## src/rtl/byter_pkg.sv

```systemverilog
// Shared constants and types for the byter CPU core.
package byter_pkg;
    localparam int PC_WIDTH = 12;
    localparam int PC_RESET = 0;
    typedef logic [PC_WIDTH-1:0] pc_t;
endpackage

```

## src/rtl/pc_next.sv

```systemverilog
// Next program-counter value, purely combinational. Priority is load, then increment, then hold.
// Latency 0 (comb); no backpressure.
module pc_next #(
    parameter int WIDTH = 12
) (
    input  logic             load_i,
    input  logic             enable_i,
    input  logic [WIDTH-1:0] pre_load_i,
    input  logic [WIDTH-1:0] cur_i,
    output logic [WIDTH-1:0] nxt_o
);
    localparam logic [WIDTH-1:0] ONE = {{(WIDTH-1){1'b0}}, 1'b1};

    always_comb begin
        nxt_o = cur_i;
        if (load_i) begin
            nxt_o = pre_load_i;
        end else if (enable_i) begin
            // Increment wraps modulo 2^WIDTH. The carry is dropped on purpose.
            nxt_o = cur_i + ONE;
        end
    end
endmodule

```

## src/rtl/program_counter.sv

```systemverilog
// Fetch-address register. Async active-low clear, then load, then increment, then hold.
// Latency 1 clk from enable/load to value; no backpressure (every edge is accepted).
module program_counter
    import byter_pkg::*;
#(
    parameter int               WIDTH       = PC_WIDTH,
    parameter logic [WIDTH-1:0] RESET_VALUE = WIDTH'(PC_RESET)
) (
    input  logic             clk,
    input  logic             enable,
    input  logic             reset,
    input  logic             load,
    input  logic [WIDTH-1:0] pre_load,
    output logic [WIDTH-1:0] value
);
    logic [WIDTH-1:0] value_q;
    logic [WIDTH-1:0] value_d;

    pc_next #(.WIDTH(WIDTH)) u_pc_next (
        .load_i     (load),
        .enable_i   (enable),
        .pre_load_i (pre_load),
        .cur_i      (value_q),
        .nxt_o      (value_d)
    );

    always_ff @(posedge clk or negedge reset) begin
        if (!reset) begin
            value_q <= RESET_VALUE;
        end else begin
            value_q <= value_d;
        end
    end

    assign value = value_q;
endmodule

```

## config.mk

```make
export PLATFORM = ihp-sg13g2
export DESIGN_NAME = program_counter
export DESIGN_NICKNAME = d
export VERILOG_FILES = /design/src/rtl/byter_pkg.sv /design/src/rtl/pc_next.sv /design/src/rtl/program_counter.sv
export SDC_FILE = /design/constraint.sdc
export NUM_CORES = 1
export LEC_CHECK = 0
export ABC_CLOCK_PERIOD_IN_PS = 1850
export BUFFER_PORTS_ARGS = -buffer_cell sg13g2_buf_2
export CAP_MARGIN = 20
export CORE_AREA = 20 20 83 86
export DETAILED_ROUTE_END_ITERATION = 10
export DIE_AREA = 0 0 103 106
export MAX_ROUTING_LAYER = Metal4
export PLACE_DENSITY = 0.61
export RECOVER_POWER = 25
export SYNTH_ARGS = -nofsm -noshare
export SYNTH_HDL_FRONTEND = slang
export SYNTH_HIERARCHICAL = 1
export SYNTH_SLANG_ARGS = --single-unit
```

## constraint.sdc

```tcl
create_clock -name clk -period 1.85 [get_ports clk]
set_clock_uncertainty 0.05 [all_clocks]
set_input_delay 0.2775 -clock clk [delete_from_list [all_inputs] [get_ports clk]]
set_output_delay 0.2775 -clock clk [all_outputs]
set_load 0.05 [all_outputs]
```

==> results of run 1 <==
-- worst max path at each step --
| stage | endpoint | start | slack (ps) | depth (start not counted) |
|---|---|---|---|---|
| after global routing | value[4] | value[0] | 540 | 5 |
| after detailed placement | value[10] | enable | 530 | 5 |
| after CTS | value[10] | value[1] | 620 | 4 |
| final | value[10] | value[1] | 630 | 4 |
| after global placement | value[10] | enable | 560 | 5 |
| after floorplan | value[10] | value[1] | 700 | 5 |
-- final cells by class --
type                    instances  area (um^2)  share of cell area (%)
clock buffers                   3         27.2                    1.88
repair buffers                 32          279                    19.3
flip-flops and latches         12          588                    40.7
inverters                       2         10.9                   0.753
multi-input cells              52          541                    37.4
-- Yosys cell counts (all sizes together) --
cell	instances	share of area, %
nand2	15	9.3
dfrbpq	12	50
o21ai	11	8.5
xnor2	9	11
nand3	4	3.1
buf	3	2.5
nor2	3	1.9
nor3	3	2.3
xor2	3	3.7
inv	2	0.93
nor4	2	3.7
mux2	1	1.6
nand4	1	0.93
-- power by group through the flow --
stage / Combinational, W / Clock [W] / Sequential, W
2_1_floorplan: 0.0000349 / 0 / 0.000439
3_3_place_gp: 0.000119 / 0 / 0.000398
3_5_place_dp: 0.000120 / 0 / 0.000398
4_1_cts: 0.000121 / 0.0000859 / 0.000392
5_1_grt: 0.000128 / 0.0000942 / 0.000395
6_report: 0.000119 / 0.0000836 / 0.000392
-- routing by layer --
metal | vias up | part of all wire, % | routed length, um | GRT usage (%)
Metal5 | - | 0 | 0 | -
Metal4 | 0 | 0.17 | 4 | 0
Metal3 | 2 | 48 | 1100 | 5.92
Metal2 | 232 | 52 | 1210 | 6.94
Metal1 | 304 | - | - | -
-- critical path, delay by kind of cell, from the launching register on --
family,cells,cell delay [ps]
and+or+nand+nor,2,590
DFF,1,240
xor gates and xnor gates,1,140
muxes,1,100
-- kinds of logic (layout without fill, tap and decap cells) --
| logic type | count (synthesis) | after routing |
|---|---|---|
| compound gates | 11 | 11 |
| xor+xnor | 12 | 12 |
| buf+inv | 5 | 37 |
| flops | 12 | 12 |
| mux | 1 | 1 |
| simple gates | 28 | 28 |
-- through the flow --
stage,hold slack (ps),total power (W),area [um^2]
floorplan,323,0.000474,1170
global placement,293,0.000517,1420
detailed placement,290,0.000519,1420
CTS,209,0.000599,1450
global route,197,0.000617,1450
finish,215,0.000595,1450
==> flow_metrics.tcl, run 1 <==
set metrics [dict create \
    netlist-cell-type-count 14 \
    clockPowerShare_pct 14.1 \
    number_of_tap_cells_added_at_floorplan 0 \
    ys.warnings.count 4 \
    grt_pass1_vias 603 \
    cts_root_buffer "sg13g2_buf_2" \
    synth-xor-area-share_pct 14.9 \
    crit_path_start_kind "flip-flop" \
    maximum_number_of_pins_on_one_net_before_global_route_repair 9 \
    cts_buffers 3 \
    grt_pass1_wl_um 3590 \
    finalNetCount 119 \
    post_synthesis_net_count 85 \
    layout_commonest_cell "sg13g2_buf_2" \
    pre_cts_slack_ps 533 \
    hold_path_depth 3 \
    start_util_pct 31.0 \
    clk-insertion-delay-late_ps 170 \
    final_core_utilization_pct 38.3 \
    fin_crit_sh_pct 66.0 \
    clkSlewWorstSetupHoldPaths_ps 70 \
    largest_register_ff_count 12 \
    final_antenna_net_count 0 \
    dieWidth_um 103 \
    ff2ff_path_depth 4 \
    areaGrowthSynthToFinish_pct 23.8 \
    final_cells 101 \
    path_cells "nand4_1, nor4_2, xor2_1, mux2_1" \
    worstReg2RegEnd "value[10]" \
    globalRouteTotalUtil_pct 4.48 \
    syn_area_mm2 0.00117 \
    switching_share_pct 24.5 \
    ys_seq_elements 12 \
    final-setup-viol-count 0 \
    dr_total_vias 538 \
    tritoncts "done" \
    globalRoute.totalOverflow 0 \
    pwr-share-seq_pct 65.9 \
    crit_fanout 7 \
    cts.sinks 12 \
    grt_setup_unrepaired "no" \
    post_synthesis_compound_gate_area_fraction_pct 8.54 \
    synth_area_per_cell_um2 16.9 \
    timing_worst_slew_pin_value_ps 389 \
    min_from "pre_load[0]" \
    end_kind "flip-flop" \
    cts_resized 0 \
    clock_tree.buffer_depth 2 \
    cp_slowest_cell "sg13g2_nand4_1" \
    final.min_clock_period_ps 1220 \
    dominant_combinational_cell_family_by_area_after_synthesis "simple AND/OR/NAND/NOR gates" \
    n_fill_cell 247 \
    final-max-slew-violation-count 0 \
    buffer_ports.inserted 27 \
    drive_above_1_share_pct 30.7 \
    route.final.wire_length_um 2320 \
    remaining_drc_errors 0 \
    synth.yosys.seq_area_share_pct 50.3 \
    hold_path_end "value[0]" \
    most-common-layout-cells "sg13g2_buf_2, sg13g2_nand2_1, sg13g2_dfrbpq_1" \
    synth.mux.area_fraction_pct 1.55 \
    routedWlPerCell_um 22.9 \
    die_height_um 106 \
    fp-row-count 16 \
    switching_power_w 0.000146 \
    relative_contribution_of_combinational_cells_to_total_power_pct 20.0 \
    yosys.area_share.simple_pct 21.3 \
    numPlacedInstances 98 \
    intPower_w 0.000449 \
    timing.reg2reg.setup_slack_ps 630 \
    core_mm2 0.00377 \
    drtIter0Drc 11 \
    power.ir.vdd_worst_mv 5.22 \
    finalWorstSetupSlack_ps 630 \
    placer_congestion 0.650 \
    fmax_mhz 820 \
    num_io_pins 28 \
    antenna_found_initial 0 \
    design.die.area_mm2 0.0109 \
    timing.max_cap.violations 0 \
    timing.setup.critical_path_class "flip-flop to flip-flop" \
    post-cts-setup-buffer-count 0 \
    synthesis.instances 69 \
    antenna_cells_inserted 0 \
    crit_required_ps 1860 \
    cts_hold_buf 0 \
    totalNegativeSetupSlack_ps 0 \
    worstReg2RegStart "value[1]" \
    min-delay-path-class "primary input to flip-flop" \
    place_hpwl_um 1950 \
    relative_slew_slack_pct 84.5 \
    htree_num_levels 1 \
    worst_path_largest_cell_delay_ps 370 \
    power.static_leakage_nw 151 \
    via_per_inst 5.33 \
    detail_route.first_pass.iterations 2 \
    power_per_cell_area_mw_per_mm2 411 \
    worst_ep_arrival_time_ps 1230 \
    hold_viol_final 0 \
    status "finished, final reports clean" \
    drv_fanout 0 \
]
(Power assumes the default switching activity.)
==> run 2: changes to the inputs <==
ABC_CLOCK_PERIOD_IN_PS = 1100   (was 1850)
PLACE_DENSITY = 0.63   (was 0.61)
clock period = 1.1 ns   (was 1.85 ns; I/O delays follow)
==> run 2 against run 1 <==
Sequential power rose by 69%. Count of clock-buffer cells in the layout rose by 1. Sequential cell count unchanged. Critical path depth rose by 1. Worst setup slack lost 560 ps. Largest power group unchanged.
==> flow_metrics.tcl, run 2 (synthesized netlist as in run 1, its figures left out) <==
set metrics [dict create \
    hold_viol_final 0 \
    placer_congestion 0.651 \
    crit_required_ps 1110 \
    numPlacedInstances 99 \
    finalNetCount 120 \
    power_per_cell_area_mw_per_mm2 696 \
    worstReg2RegEnd "value[10]" \
    via_per_inst 5.31 \
    antenna_cells_inserted 0 \
    crit_fanout 6 \
    totalNegativeSetupSlack_ps 0 \
    place_hpwl_um 2060 \
    timing.reg2reg.setup_slack_ps 70 \
    cts_resized 0 \
    drtIter0Drc 21 \
    dieWidth_um 103 \
    timing_worst_slew_pin_value_ps 201 \
    num_io_pins 28 \
    power.static_leakage_nw 146 \
    grt_pass1_wl_um 4000 \
    final_antenna_net_count 0 \
    min-delay-path-class "primary input to flip-flop" \
    crit_path_start_kind "flip-flop" \
    grt_setup_unrepaired "no" \
    worst_ep_arrival_time_ps 1030 \
    grt_pass1_vias 606 \
    globalRouteTotalUtil_pct 4.85 \
    design.die.area_mm2 0.0109 \
    final-seq-area_um2 593 \
    status "finished, final reports clean" \
    antenna_found_initial 0 \
    remaining_drc_errors 0 \
    final-setup-viol-count 0 \
    number_of_tap_cells_added_at_floorplan 0 \
    end_kind "flip-flop" \
    maximum_number_of_pins_on_one_net_before_global_route_repair 9 \
    fp-row-count 16 \
    final.min_clock_period_ps 1030 \
    multi_input_comb_area_um2 541 \
    clock_tree.buffer_depth 2 \
    areaGrowthSynthToFinish_pct 25.6 \
    clkSlewWorstSetupHoldPaths_ps 70 \
    dr_total_vias 547 \
    min_from "pre_load[4]" \
    start_util_pct 31.0 \
    fin_crit_sh_pct 93.3 \
    pre_cts_slack_ps 67.1 \
    buffer_ports.inserted 27 \
    fmax_mhz 974 \
    final_cells 103 \
    cts_root_buffer "sg13g2_buf_2" \
    htree_num_levels 1 \
    finalWorstSetupSlack_ps 73.3 \
    hold_path_depth 3 \
    cts.sinks 12 \
    power.ir.vdd_worst_mv 5.40 \
    most-common-layout-cells "sg13g2_buf_2, sg13g2_nand2_1, sg13g2_o21ai_1" \
    detail_route.first_pass.iterations 2 \
    hold_path_end "value[4]" \
    routedWlPerCell_um 24.0 \
    largest_register_ff_count 12 \
    drive_above_1_share_pct 34.0 \
    post-cts-setup-buffer-count 0 \
    clk-insertion-delay-late_ps 170 \
    die_height_um 106 \
    core_mm2 0.00377 \
    ff2ff_path_depth 5 \
    worstReg2RegStart "value[1]" \
    drv_fanout 0 \
    cts_buffers 3 \
    n_fill_cell 262 \
    tritoncts "done" \
    timing.setup.critical_path_class "flip-flop to flip-flop" \
    relative_slew_slack_pct 92.0 \
    globalRoute.totalOverflow 0 \
    timing.max_cap.violations 0 \
    cts_hold_buf 0 \
    route.final.wire_length_um 2480 \
    layout_commonest_cell "sg13g2_buf_2" \
    final-max-slew-violation-count 0 \
]
[run 2: changes by cell type in the layout (fill, tap and decap cells not counted)]
cell	delta
sg13g2_dfrbpq_2	+3
sg13g2_dfrbpq_1	-3
sg13g2_buf_2	+1
sg13g2_buf_1	+1
[run 2: report_power, final]
group / switching (W) / total, W / internal [W]
combinational: 0.000132 / 0.000203 / 0.0000709
sequential: 0.0000300 / 0.000664 / 0.000634
clock: 0.0000902 / 0.000155 / 0.0000647
total: 0.000252 / 0.00102 / 0.000769
[run 2: layout make-up]
class | count | area share (%)
repair buffers | 33 | 19.7
inverters | 2 | 0.742
flip-flops and latches | 12 | 40.4
multi-input cells | 52 | 36.8
clock buffers | 4 | 2.35
[run 2: metal layers]
layer   wire (um)  part of all wire, %  global-route usage, %
Metal4          2                0.081                      0
Metal2       1360                   55                   8.87
Metal3       1110                   45                   5.43
Metal5          0                    0                      -
[run 2: worst max-delay path by stage]
stage | from | endpoint | slack [ps]
final | value[1] | value[10] | 70
after global routing | value[1] | value[4] | 5
after CTS | value[1] | value[10] | 70
after detailed placement | enable | value[10] | 70
after global placement | enable | value[5] | 90
after floorplan | value[6] | value[10] | 10
[run 2: worst max-delay path, stage by stage (launching register included)]
cell	delay, ps
sg13g2_dfrbpq_2	220
sg13g2_nand4_1	110
sg13g2_buf_2	130
sg13g2_nor4_2	160
sg13g2_xor2_1	140
sg13g2_mux2_1	110
[run 2: stage by stage]
stage	cell area, um^2	hold WS (ps)	power, W	utilization (%)
floorplan	1170	211	0.000801	-
global placement	1440	278	0.000875	38.0
detailed placement	1440	283	0.000880	38.0
CTS	1470	88.7	0.00103	38.9
global route	1470	84.5	0.00107	38.9
finish	1470	97.3	0.00102	38.9
==> run 3: changes to the inputs <==
SYNTH_HIERARCHICAL = unset   (was 1)
==> run 3 against run 2 <==
Via count rose by 1.5%. Fmax rose by 1.6%. Global-route usage fell by 0.23 points. Wire length fell by 3.0%. Worst setup slack improved by 16 ps. Count of clock-buffer cells in the layout did not move. Synthesized area rose by 0.47%. Worst hold slack improved by 7.4 ps. Critical path depth did not move. Sequential share of layout area fell by 0.22 points. Power rose by 0.10%. Final area rose by 0.87%. Highest routed layer unchanged.
==> flow_metrics.tcl, run 3 <==
set metrics [dict create \
    status "finished, final reports clean" \
    clock_tree.buffer_depth 2 \
    postSynth.topFlopCell "sg13g2_dfrbpq_1" \
    crit_required_ps 1110 \
    drtIter0Drc 37 \
    crit_fanout 7 \
    num_io_pins 28 \
    routedWlPerCell_um 23.1 \
    fp-row-count 16 \
    finalNetCount 121 \
    post-cts-setup-buffer-count 0 \
    relative_contribution_of_combinational_cells_to_total_power_pct 19.9 \
    htree_num_levels 1 \
    crit_buf_inv 1 \
    cp_num_cells 5 \
    ys_seq_elements 12 \
    cts_root_buffer "sg13g2_buf_2" \
    timing.max_cap.violations 0 \
    final-setup-viol-count 0 \
    remaining_drc_errors 0 \
    design.die.area_mm2 0.0109 \
    cp_slowest_cell "sg13g2_dfrbpq_2" \
    global_route.peak_usage_layer "Metal2" \
    clk-insertion-delay-late_ps 160 \
    gr-usage-metal3_pct 5.30 \
    final-max-slew-violation-count 0 \
    timing.setup.critical_path_class "flip-flop to flip-flop" \
    maximum_number_of_pins_on_one_net_before_global_route_repair 9 \
    buffer_ports.inserted 27 \
    dieWidth_um 103 \
    final_antenna_net_count 0 \
    worst_path_largest_cell_delay_ps 220 \
    switching_power_w 0.000251 \
    crit_path_start_kind "flip-flop" \
    switching_share_pct 24.5 \
    ys.warnings.count 1 \
    finalHoldWorstSlack_ps 105 \
    hold_path_depth 3 \
    cts_buffers 3 \
    yosys-top-cells-area "sg13g2_dfrbpq_1, sg13g2_xnor2_1, sg13g2_nand2_1" \
    globalRouteTotalUtil_pct 4.62 \
    hold_viol_final 0 \
    netlist-cell-type-count 14 \
    most-common-layout-cells "sg13g2_buf_2, sg13g2_nand2_1, sg13g2_o21ai_1" \
    core_mm2 0.00377 \
    post-synth-top-count-cell "sg13g2_nand2_1" \
    intPower_w 0.000772 \
    placer_congestion 0.669 \
    drive_above_1_share_pct 33.7 \
    antenna_found_initial 0 \
    antenna_cells_inserted 0 \
    syn_area_mm2 0.00117 \
    totalNegativeSetupSlack_ps 0 \
    fmax_mhz 990 \
    grt_setup_unrepaired "no" \
    start_util_pct 31.1 \
    die_height_um 106 \
    layout_commonest_cell "sg13g2_buf_2" \
    synth.largest_area_cell "sg13g2_dfrbpq_1" \
    via_per_inst 5.34 \
    power.ir.vdd_worst_mv 2.48 \
    min-delay-path-class "primary input to flip-flop" \
    fin_crit_sh_pct 91.8 \
    synth_top_cells_by_count "sg13g2_nand2_1, sg13g2_dfrbpq_1, sg13g2_o21ai_1, sg13g2_xnor2_1" \
    clockPowerShare_pct 15.0 \
    dr_total_vias 555 \
    cts.sinks 12 \
    largest_register_ff_count 12 \
    detail_route.first_pass.iterations 4 \
    cts_resized 0 \
    worst_ep_arrival_time_ps 1020 \
    synth.yosys.seq_area_share_pct 50.1 \
    pwr-share-seq_pct 65.1 \
    post_synthesis_net_count 85 \
    ff2ff_path_depth 5 \
    route.final.wire_length_um 2400 \
    global_route.usage.metal2_pct 8.28 \
    drv_fanout 0 \
    synth_area_per_cell_um2 17.0 \
    clkSlewWorstSetupHoldPaths_ps 70 \
    areaGrowthSynthToFinish_pct 26.1 \
    power_per_cell_area_mw_per_mm2 691 \
    end_kind "flip-flop" \
    final.min_clock_period_ps 1010 \
    globalRoute.totalOverflow 0 \
    cts_hold_buf 0 \
    place_hpwl_um 2040 \
    timing_worst_slew_pin_value_ps 193 \
    critPathTopFamily "simple AND/OR/NAND/NOR gates" \
    synthesis.instances 69 \
    tritoncts "done" \
    grt_pass1_wl_um 3820 \
    path_cells "nand3_1, buf_1, nor4_2, xor2_1, mux2_1" \
    relative_slew_slack_pct 92.3 \
    synth_top_cell_area_share_pct 50.1 \
    number_of_tap_cells_added_at_floorplan 0 \
    gr-usage-metal4_pct 0 \
    grt_pass1_vias 604 \
    power.static_leakage_nw 147 \
]
run 3: logic make-up (layout without fill, tap and decap cells):
family,Yosys count,in the layout,synth area share [%]
compound gates,11,11,8.50
xor+xnor,12,12,14.8
buf+inv,4,39,2.94
flops,12,12,50.1
mux,1,1,1.55
simple gates,29,29,22.1
run 3: worst register-to-register path, stage by stage (launching register included):
cell and delay (ps):
sg13g2_dfrbpq_2 220, sg13g2_nand3_1 80, sg13g2_buf_1 140, sg13g2_nor4_2 180, sg13g2_xor2_1 130, sg13g2_mux2_1 100
run 3: power by group through the flow:
stage	clock network (W)	logic (W)	registers, W
6_report	0.000154	0.000203	0.000666
5_1_grt	0.000171	0.000221	0.000670
4_1_cts	0.000162	0.000208	0.000666
3_5_place_dp	0	0.000207	0.000677
3_3_place_gp	0	0.000205	0.000677
2_1_floorplan	0	0.0000589	0.000746
run 3: cell type report:
cell class	count	area (um^2)
clock buffer	4	34.5
fill	256	2290
inverter	1	5.44
multi-input combinational	53	552
sequential	12	595
timing repair buffer	34	294
run 3: path summary, 6_finish.rpt:
kind / from / slack, ps / end
min in group asynchronous: reset / 270 / value[1]
min reg2reg: value[11] / 310 / value[11]
max reg2reg: value[1] / 90 / value[10]
max in group asynchronous: reset / 490 / value[8]
max: value[1] / 90 / value[10]
min: pre_load[1] / 100 / value[1]
run 3: routing by layer:
| metal | wire, um | up-vias | part of all wire, % |
|---|---|---|---|
| Metal4 | 57 | 0 | 2.4 |
| Metal3 | 1110 | 10 | 46 |
| Metal1 | - | 313 | - |
| Metal2 | 1230 | 232 | 51 |
| Metal5 | 0 | - | 0 |
run 3: metrics by stage:
stage                     utilization (%)  instances  instance area, um^2  setup slack (ps)  total power, W
after floorplan                         -         69                 1180              6.67        0.000805
after global placement               38.4        100                 1450              80.8        0.000882
after detailed placement             38.4        100                 1450              56.4        0.000884
after CTS                            39.3        104                 1480              89.2         0.00104
after global routing                 39.2        104                 1480              2.62         0.00106
final                                39.2        104                 1480              89.8         0.00102
